==> src/rtl/instr_encoder_loader.sv <==
// Boot-time program writer: encodes decoded RV32I field bundles and streams them into imem.
// Optional LOADER_CHECKSUM_EN adds a running 32-bit sum of the words written this session.
module instr_encoder_loader #(
    parameter int ADDR_WIDTH = 10,
    parameter int BASE_ADDR  = 0
) (
    input  logic                  clk,
    input  logic                  rst_n,
    input  logic                  start,
    input  logic                  in_valid,
    output logic                  in_ready,
    input  logic                  in_last,
    input  logic [2:0]            in_fmt,
    input  logic [6:0]            in_opcode,
    input  logic [4:0]            in_rd,
    input  logic [4:0]            in_rs1,
    input  logic [4:0]            in_rs2,
    input  logic [2:0]            in_funct3,
    input  logic [6:0]            in_funct7,
    input  logic [31:0]           in_imm,
    output logic                  imem_we,
    output logic [ADDR_WIDTH-1:0] imem_addr,
    output logic [31:0]           imem_wdata,
    input  logic                  imem_ack,
    output logic [ADDR_WIDTH:0]   count,
    output logic                  done,
    output logic                  error,
    output logic [31:0]           checksum
);
    typedef enum logic [1:0] {IDLE, LOAD, WRITE, DONE} state_t;

    localparam logic [ADDR_WIDTH-1:0] BASE = ADDR_WIDTH'(BASE_ADDR);

    state_t                state_q, state_d;
    logic [ADDR_WIDTH-1:0] addr_q, addr_d;
    logic [31:0]           wdata_q, wdata_d;
    logic [ADDR_WIDTH:0]   count_q, count_d;
    logic                  last_q, last_d;
    logic                  err_q, err_d;
    logic [31:0]           enc_word;
    logic                  enc_err;

    // Format codes mirror the decoder's imm_type, with R-type appended
    always_comb begin
        enc_word = 32'h0000_0013;
        enc_err  = 1'b0;
        case (in_fmt)
            3'b000: enc_word = {in_imm[11:0], in_rs1, in_funct3, in_rd, in_opcode};
            3'b001: enc_word = {in_imm[11:5], in_rs2, in_rs1, in_funct3, in_imm[4:0], in_opcode};
            3'b010: begin
                enc_word = {in_imm[12], in_imm[10:5], in_rs2, in_rs1, in_funct3,
                            in_imm[4:1], in_imm[11], in_opcode};
                enc_err  = in_imm[0];
            end
            3'b011: enc_word = {in_imm[31:12], in_rd, in_opcode};
            3'b100: begin
                enc_word = {in_imm[20], in_imm[10:1], in_imm[11], in_imm[19:12], in_rd, in_opcode};
                enc_err  = in_imm[0];
            end
            3'b101: enc_word = {in_funct7, in_rs2, in_rs1, in_funct3, in_rd, in_opcode};
            default: enc_err = 1'b1;
        endcase
    end

    always_comb begin
        state_d = state_q;
        addr_d  = addr_q;
        wdata_d = wdata_q;
        count_d = count_q;
        last_d  = last_q;
        err_d   = err_q;
        case (state_q)
            IDLE, DONE: begin
                if (start) begin
                    state_d = LOAD;
                    addr_d  = BASE;
                    count_d = '0;
                    err_d   = 1'b0;
                end
            end
            LOAD: begin
                if (in_valid) begin
                    wdata_d = enc_word;
                    last_d  = in_last;
                    err_d   = err_q | enc_err;
                    state_d = WRITE;
                end
            end
            WRITE: begin
                if (imem_ack) begin
                    count_d = count_q + 1'b1;
                    addr_d  = addr_q + 1'b1;
                    if (last_q) begin
                        state_d = DONE;
                    end else if (addr_q == '1) begin
                        // Next address would wrap onto already-written words
                        err_d   = 1'b1;
                        state_d = DONE;
                    end else begin
                        state_d = LOAD;
                    end
                end
            end
            default: state_d = IDLE;
        endcase
    end

    always_ff @(posedge clk or negedge rst_n) begin
        if (!rst_n) begin
            state_q <= IDLE;
            addr_q  <= BASE;
            wdata_q <= '0;
            count_q <= '0;
            last_q  <= 1'b0;
            err_q   <= 1'b0;
        end else begin
            state_q <= state_d;
            addr_q  <= addr_d;
            wdata_q <= wdata_d;
            count_q <= count_d;
            last_q  <= last_d;
            err_q   <= err_d;
        end
    end

`ifdef LOADER_CHECKSUM_EN
    logic [31:0] csum_q, csum_d;

    always_comb begin
        csum_d = csum_q;
        if ((state_q == IDLE || state_q == DONE) && start)
            csum_d = '0;
        else if (state_q == WRITE && imem_ack)
            csum_d = csum_q + wdata_q;
    end

    always_ff @(posedge clk or negedge rst_n) begin
        if (!rst_n) csum_q <= '0;
        else        csum_q <= csum_d;
    end

    assign checksum = csum_q;
`else
    assign checksum = '0;
`endif

    assign in_ready   = (state_q == LOAD);
    assign imem_we    = (state_q == WRITE);
    assign imem_addr  = addr_q;
    assign imem_wdata = wdata_q;
    assign count      = count_q;
    assign done       = (state_q == DONE);
    assign error      = err_q;
endmodule

==> config.mk <==
export PLATFORM = asap7
export DESIGN_NAME = instr_encoder_loader
export DESIGN_NICKNAME = d
export VERILOG_FILES = /design/src/rtl/instr_encoder_loader.sv
export SDC_FILE = /design/constraint.sdc
export NUM_CORES = 1
export LEC_CHECK = 0
export BUFFER_PORTS_ARGS = -buffer_cell BUFx2_ASAP7_75t_R
export CAP_MARGIN = 40
export CORE_ASPECT_RATIO = 1.75
export CORE_UTILIZATION = 54
export CORNER = BC
export CTS_CLUSTER_DIAMETER = 20
export DETAILED_ROUTE_END_ITERATION = 6
export PLACE_DENSITY = 0.89
export SYNTH_ARGS = -nofsm -noshare
export SYNTH_HDL_FRONTEND = slang
export SYNTH_SLANG_ARGS = --single-unit
==> constraint.sdc <==
# times in ps, capacitances in fF
create_clock -name clk -period 325 [get_ports clk]
set_input_delay 65 -clock clk [delete_from_list [all_inputs] [get_ports clk]]
set_output_delay 65 -clock clk [all_outputs]
set_load 1 [all_outputs]
==> flow_summary.ini, run 1 <==
[placement]
place_congestion = 0.569
dpl.hpwl_um = 948
io_buffers = 129
pre_cts_slack_ps = 95.4
placed_cells = 635

[synthesis]
ys_ff_latch = 57
async_flop_share_pct = 100
synth_top_area_share_pct = 43.7
netlist_area_um2 = 49.4
synth_flop_cell = DFFASRHQNx1
yosysUniqueCellTypes = 32
synth.area.top_cells = DFFASRHQNx1, AO21x1, BUFx2, AO221x1, INVx1
synth_area_per_cell_um2 = 0.132
synth_top_area_cell = DFFASRHQNx1
syn_inst = 373
seq_area_frac_synth_pct = 43.7
yosysWarnings = 1

[clock_tree]
cts_setup_buffers = 0
cts_tree = built
cts_hold_buf = 0
clkLatencyLatePin_ps = 45
cts_root_buf = BUFx4
cts_buffer_depth = 2
cts_made_buffers = 9
clock_sinks = 57
h-tree-depth = 3
cts_resized = 0
cts.clk_slew.worst_paths_ps = 16

[drt]
drc = 0
first_pass_iters = 4
route.antenna.remaining_nets = 0
drt_iter0_drc = 116
viasPerCell = 6.21
wl_per_cell_um = 1.77
routed_wl_um = 1160
vias = 4049

[die]
rows = 46
dieWidth_um = 9.23
pin_count = 162
dieArea_um2 = 135
die_h_um = 14.7
start_util_pct = 55.4
core_um2 = 89.2

[critical_path]
path_cells = INVx1, AND2x4, BUFx2
crit_required_ps = 260
critPathArrivalTime_ps = 177
start_kind = flop
max_stage_delay_ps = 68
path_max_fanout = 10
crit_path_end_kind = primary output
crit_type = reg -> out
cp_slowest_cell = DFFASRHQNx1

[sta]
fin_setup_tns_ps = 0
skew_ps = 2.51
fin_crit_sh_pct = 74.4
fmax_mhz = 4140
slew_violations = 0
rsz0062_at_grt = no
finalWorstSetupSlack_ps = 83.3
period_needed_ps = 242
setup_viol = 0
tightestPinTransition_ps = 158
hold_violations = 0
slew_headroom_pct = 50.7

[cells_and_area]
n_antenna_cell = 0
area_delta_synth_final_pct = 29.8
final_nets = 628
drive_gt1_share_pct = 38.6
layout_commonest_cell = BUFx2
most-common-layout-cells = BUFx2, INVx1, DFFASRHQNx1, TIEHIx1, AO21x1
final_cells = 652

[pwr]
p_per_area_nw_per_um2 = 19200
ir_drop_mv = 5.80
p_leak_nw = 29.7
p_total_mw = 1.23

[grt]
grt_usage_pct = 10.6
grt_overflow = 0
grt_pass1_wl_um = 1830
grt_pass1_vias = 4039
grt_start_max_net_pins = 58

[hold_path]
hp-class = in -> async

[status]
status = finished, final reports clean

[job]
cap_violations = 0
[final cells by class]
class | count | area [um2]
multi-input cells | 204 | 21.5
well taps | 92 | 2.68
clock inverters | 3 | 0.248
inverters | 63 | 2.76
flip-flops and latches | 57 | 21.6
tie cells | 89 | 3.89
clock buffers | 13 | 1.63
repair buffers | 131 | 9.81
fillers | 484 | 25.1
[state kept, by name (all words and copies together), names as in the netlist]
register / count
last_q: 1
state_q: 2
imem_addr: 10
error: 1
imem_wdata: 32
count: 11
[worst paths after layout]
| check | start | endpoint | slack [ps] | depth (start not counted) |
|---|---|---|---|---|
| setup reg to reg | state_q[0] | imem_wdata[28] | 89 | 5 |
| min in group clk | imem_ack | imem_addr[2] | 39 | 2 |
| hold reg to reg | error | error | 39 | 1 |
| hold / removal | rst_n | imem_wdata[13] | 24 | 1 |
| setup / recovery | state_q[1] | imem_we | 83 | 3 |
| max in group asynchronous | rst_n | imem_wdata[24] | 246 | 2 |
[cell families after synthesis]
kind of cell              count (synthesis)  synth area share, %
DFF                                      57                 43.7
xor gates and xnor gates                  5                 1.65
and+or+nand+nor                          79                 14.6
buffers and inverters                   110                 12.6
AOI/OAI and AO/OA                       120                 27.2
other                                     2                0.177
[routing by layer]
metal / track usage, % / routed length, um / part of all wire (%)
M7: 0 / 0 / 0
M6: 0 / 0 / 0
M5: 6.30 / 103 / 8.9
M4: 5.05 / 137 / 12
M3: 22.3 / 583 / 50
M2: 18.7 / 331 / 29
[Yosys cell counts (2+ instances only)]
| cell type | count |
|---|---|
| OA21x2 | 27 |
| AO21x1 | 37 |
| XNOR2x2 | 3 |
| NOR2x1 | 11 |
| AND3x1 | 18 |
| OR3x1 | 9 |
| BUFx2 | 43 |
| AND2x2 | 16 |
| OA22x2 | 6 |
| NAND2x1 | 9 |
| OAI21x1 | 9 |
| AOI22x1 | 2 |
| DFFASRHQNx1 | 57 |
| INVx1 | 63 |
| BUFx3 | 4 |
| AND4x1 | 2 |
| AO22x1 | 6 |
| OR4x1 | 3 |
| OR2x2 | 6 |
| AO32x1 | 6 |
| OA211x2 | 6 |
| AO221x1 | 19 |
| AND2x4 | 2 |
[per-stage QoR]
step	util (%)	hold slack, ps	instance area [um2]
after global placement	69.4	38.0	61.9
after detailed placement	69.4	38.5	61.9
after global routing	71.9	23.0	64.1
after floorplan	-	37.1	53.2
after CTS	71.5	37.5	63.8
final	71.9	24.4	64.1
[worst max-delay path: cells and delay by family, from the launching register on]
kind	cells	cell delay (ps)
flops	1	68
buf+inv	2	41
simple gates	1	22
[report_power, final]
group / internal [mW] / switching, mW / leakage (nW)
combinational: 0.293 / 0.277 / 21.8
clock: 0.130 / 0.102 / 1.52
sequential: 0.377 / 0.0538 / 6.43
(Power assumes the default switching activity.)
==> run 2: changes to the inputs <==
- CORE_UTILIZATION: 54 -> 50
- PLACE_DENSITY: 0.89 -> 0.83
- clock period: 325 -> 237 ps (I/O delays scaled with it)
==> flow_summary.ini, run 2 (synthesized netlist as in run 1, its figures left out) <==
[drt]
viasPerCell = 6.09
wl_per_cell_um = 1.78
drc = 0
route.antenna.remaining_nets = 0
first_pass_iters = 4
drt_iter0_drc = 98
routed_wl_um = 1180
vias = 4029

[cells_and_area]
register_area_um2 = 21.6
final_nets = 634
most-common-layout-cells = BUFx2, INVx1, DFFASRHQNx1, TIEHIx1, AO21x1
area_delta_synth_final_pct = 30.6
multi_input_area_um2 = 21.5
stdcell_area_um2 = 64.5
drive_gt1_share_pct = 39.2
n_antenna_cell = 0
fillCellCount = 560
largest_reg_flops = 32
layout_commonest_cell = BUFx2

[clock_tree]
clkLatencyLatePin_ps = 47
h-tree-depth = 3
cts_root_buf = BUFx4
cts_made_buffers = 9
clock_sinks = 57
cts_resized = 0
cts_tree = built
cts_hold_buf = 0
cts.clk_slew.worst_paths_ps = 18
cts_setup_buffers = 0
cts_buffer_depth = 2

[critical_path]
r2r_end = count[2]
reg2reg_depth = 5
reg2reg_slack_ps = 19
start_kind = flop
endpoint = count[2]
worstSetupStartpoint = state_q[0]
rr_startpoint = state_q[0]
crit_required_ps = 270
crit_path_end_kind = flop
path_max_fanout = 13
critPathArrivalTime_ps = 251
crit_type = reg -> reg

[die]
dieWidth_um = 9.51
dieArea_um2 = 144
rows = 48
core_um2 = 96.6
pin_count = 162
die_h_um = 15.1
start_util_pct = 51.1

[sta]
fin_crit_sh_pct = 91.9
fin_hold_ws_ps = 12.0
tightestPinTransition_ps = 98.9
setup_viol = 0
period_needed_ps = 218
hold_violations = 0
slew_violations = 0
rsz0062_at_grt = no
skew_ps = 3.16
fin_setup_tns_ps = 0
fmax_mhz = 4590
slew_headroom_pct = 69.1

[placement]
dpl.hpwl_um = 980
place_congestion = 0.573
io_buffers = 129
post_dp_cell_area_um2 = 62.7

[status]
status = finished, final reports clean

[grt]
grt_start_max_net_pins = 34
grt_pass1_vias = 4078
grt_overflow = 0
grt_pass1_wl_um = 1870
grt_usage_pct = 10.2

[pwr]
switching_share_pct = 37.3
pwr-share-comb_pct = 48.7
p_leak_nw = 29.8
p_per_area_nw_per_um2 = 25800
ir_drop_mv = 5.82
clkPwrFrac_pct = 16.4
p_sw_mw = 0.620
seqPwrFrac_pct = 34.9
cell_internal_pwr_mw = 1.04

[hold_path]
hp-class = in -> async

[job]
cap_violations = 0
## run 2: changes by cell type in the layout (fill, tap and decap cells not counted)
cell          previous run  this run
CKINVDCx5p33             0         1
BUFx3                    1         6
BUFx6f                   0         2
BUFx8                    1         0
INVx5                    0         3
BUFx2                  130       129
BUFx12                   2         0
BUFx16f                  1         0
INVx3                    1         2
INVx4                    2         1
## run 2: worst min path at each step
stage / from / end
2_1_floorplan: rst_n / count[0]
3_3_place_gp: error / error
3_5_place_dp: error / error
4_1_cts: rst_n / imem_wdata[17]
5_1_grt: rst_n / imem_wdata[17]
6_report: rst_n / imem_wdata[17]
## run 2: cell type report
cell class | instances | area share (%)
flip-flops and latches | 57 | 33.5
inverters | 63 | 4.27
clock buffers | 9 | 1.42
well taps | 96 | 4.34
clock inverters | 7 | 1.33
repair buffers | 137 | 15.8
tie cells | 89 | 6.03
multi-input cells | 204 | 33.3
## run 2: layer usage
| metal | wire length (um) | global-route usage [%] | vias up |
|---|---|---|---|
| M1 | - | - | 1529 |
| M2 | 336 | 17.9 | 2077 |
| M3 | 604 | 21.6 | 321 |
| M4 | 133 | 4.70 | 100 |
| M5 | 104 | 5.98 | 2 |
| M6 | 0 | 0 | 0 |
| M7 | 0 | 0 | - |
## run 2: critical path: stages (launching register included)
cell and delay, ps:
DFFASRHQNx1 59, INVx1 21, OR3x1 50, NAND2x1 37
AO21x1 17, AND3x1 18
## run 2: metrics by stage
step	std cells	utilization, %	setup slack, ps	power (mW)
final	662	66.8	19.1	1.66
after global placement	646	65.0	28.9	1.39
after floorplan	460	-	46.9	1.16
after CTS	662	66.8	20.2	1.67
after global routing	662	66.8	9.80	1.73
after detailed placement	646	65.0	24.9	1.40
## run 2: power by group through the flow
stage	sequential (mW)	clock [mW]	combinational [mW]
floorplan	0.579	0	0.579
global placement	0.587	0	0.802
detailed placement	0.590	0	0.809
CTS	0.581	0.276	0.813
global route	0.587	0.290	0.850
finish	0.580	0.273	0.809
==> run 3: changes to the inputs <==
- ABC_AREA: default -> 1
- BUFFER_PORTS_ARGS: -buffer_cell BUFx2_ASAP7_75t_R -> default
- CORE_UTILIZATION: 50 -> 60
- DONT_BUFFER_PORTS: default -> 1
- PLACE_DENSITY: 0.83 -> 0.79
- SKIP_CTS_REPAIR_TIMING: default -> 1
==> flow_summary.ini, run 3 <==
[die]
dieArea_um2 = 135
dieWidth_um = 9.24
core_um2 = 89.2
pin_count = 162
start_util_pct = 61.7
rows = 46
die_h_um = 14.7

[sta]
slew_violations = 0
setup_viol = 0
hold_violations = 0
slew_headroom_pct = 41.3
fin_setup_tns_ps = 0
tightestPinTransition_ps = 188
fmax_mhz = 4530
fin_crit_sh_pct = 93.1
rsz0062_at_grt = no
period_needed_ps = 221
skew_ps = 2.14

[clock_tree]
cts_buffer_depth = 2
clock_sinks = 57
cts_root_buf = BUFx4
clkLatencyLatePin_ps = 45
h-tree-depth = 3
cts_made_buffers = 9
cts_tree = built
cts.clk_slew.worst_paths_ps = 15

[critical_path]
crit_family = flip-flops
max_stage_delay_ps = 73
critPathArrivalTime_ps = 252
worstSetupStartpoint = state_q[0]
crit_path_end_kind = flop
start_kind = flop
path_buf_inv = 1
crit_required_ps = 269
rr_startpoint = state_q[0]
path_cells = NAND3x2, OAI21x1, INVx1, AO21x1, OA21x2
cp_slowest_cell = DFFASRHQNx1
path_max_fanout = 9
crit_type = reg -> reg

[cells_and_area]
area_delta_synth_final_pct = 10.2
most-common-layout-cells = INVx1, DFFASRHQNx1, TIEHIx1
n_antenna_cell = 0
multi_input_area_um2 = 25.8
register_area_um2 = 21.6
layout_commonest_cell = INVx1
final_nets = 554
largest_reg_flops = 32
drive_gt1_share_pct = 13.2
fillCellCount = 499

[synthesis]
synth_common_cells = INVx1, DFFASRHQNx1, NOR2x1
seq_area_frac_synth_pct = 39.3
yosysUniqueCellTypes = 34
synth_area_per_cell_um2 = 0.132
netlist_area_um2 = 55.0
syn_inst = 418
synth_top_area_cell = DFFASRHQNx1
yosysWarnings = 1
synth_flop_cell = DFFASRHQNx1
synth.most_common_cell = INVx1
async_flop_share_pct = 100
ys_ff_latch = 57
synth.area.top_cells = DFFASRHQNx1, NOR2x1, NAND2x1, AOI21x1, INVx1
synth_top_area_share_pct = 39.3

[pwr]
p_leak_nw = 26.1
p_total_mw = 1.68
p_per_area_nw_per_um2 = 27800
ir_drop_mv = 4.89

[job]
cap_violations = 0

[grt]
grt_overflow = 0
grt_usage_pct = 10.6
grt_pass1_wl_um = 1780
grt_pass1_vias = 3635
grt_start_max_net_pins = 58

[status]
status = finished, final reports clean

[drt]
drt_iter0_drc = 50
first_pass_iters = 3
vias = 3672
wl_m2_um = 310
route.antenna.remaining_nets = 0
viasPerCell = 6.35
routed_wl_um = 1160
drc = 0
wl_m3_um = 609
wl_m4_um = 134
wl_per_cell_um = 2.00

[placement]
place_congestion = 0.586
dpl.hpwl_um = 950
io_buffers = 0

[hold_path]
hp-class = in -> reg
min_from = in_rs1[0]
## run 3: cell count changes after synthesis, moves of 10 or more
cell / previous run / this run
AND2x2: 16 / 6
AO221x1: 19 / 0
AO21x1: 37 / 22
NOR2x1: 11 / 46
AOI221x1: 0 / 11
NAND2x1: 9 / 44
AOI22x1: 2 / 14
OA21x2: 27 / 12
AOI21x1: 1 / 31
## run 3: metal layers
layer	up-vias	GRT usage, %	share of wire (%)
M7	-	0	0
M6	0	0	0
M5	0	5.52	8.8
M4	108	5.62	12
M3	284	24.0	53
M2	1944	16.5	27
M1	1336	-	-
## run 3: report_power, final
group | internal [mW] | total [mW] | switching (mW)
Sequential | 0.518 | 0.599 | 0.0809
Clock | 0.188 | 0.320 | 0.132
Combinational | 0.277 | 0.765 | 0.488
Total | 0.983 | 1.68 | 0.701
## run 3: cell type report
class                   instances  area share (%)
clock inverters                 1           0.120
repair buffers                 13            1.85
multi-input cells             235            42.6
inverters                      76            5.92
clock buffers                  15            3.01
well taps                      92            4.43
tie cells                      89            6.43
flip-flops and latches         57            35.7
## run 3: per-stage QoR
stage | hold WS (ps) | instance area, um2 | util, % | instances | setup WS [ps]
floorplan | 30.5 | 58.8 | - | 505 | 61.1
detailed placement | 31.7 | 58.3 | 65.4 | 557 | 18.5
global placement | 31.9 | 58.3 | 65.4 | 557 | 22.5
global route | 0.267 | 60.6 | 67.9 | 578 | 7.43
CTS | -18.2 | 60.2 | 67.5 | 573 | 16.3
finish | 2.92 | 60.6 | 67.9 | 578 | 16.4
## run 3: final timing paths
check                                 end  slack [ps]  cells past startpoint
min in group asynchronous       count[10]          37                      1
max                              count[5]          16                      5
min                        imem_wdata[15]           3                      2
max in group asynchronous           error         163                      1
min reg2reg                imem_wdata[29]          40                      1
max reg2reg                      count[5]          16                      5
## run 3: cell families (layout without fill, tap and decap cells)
logic type / count (synthesis) / after routing / synth area share, %
xor+xnor: 3 / 3 / 0.901
simple gates: 126 / 126 / 22.2
buf+inv: 124 / 105 / 13.7
compound gates: 105 / 105 / 23.6
fa+ha+maj: 1 / 1 / 0.239
flops: 57 / 57 / 39.3
other cells: 2 / 89 / 0.159
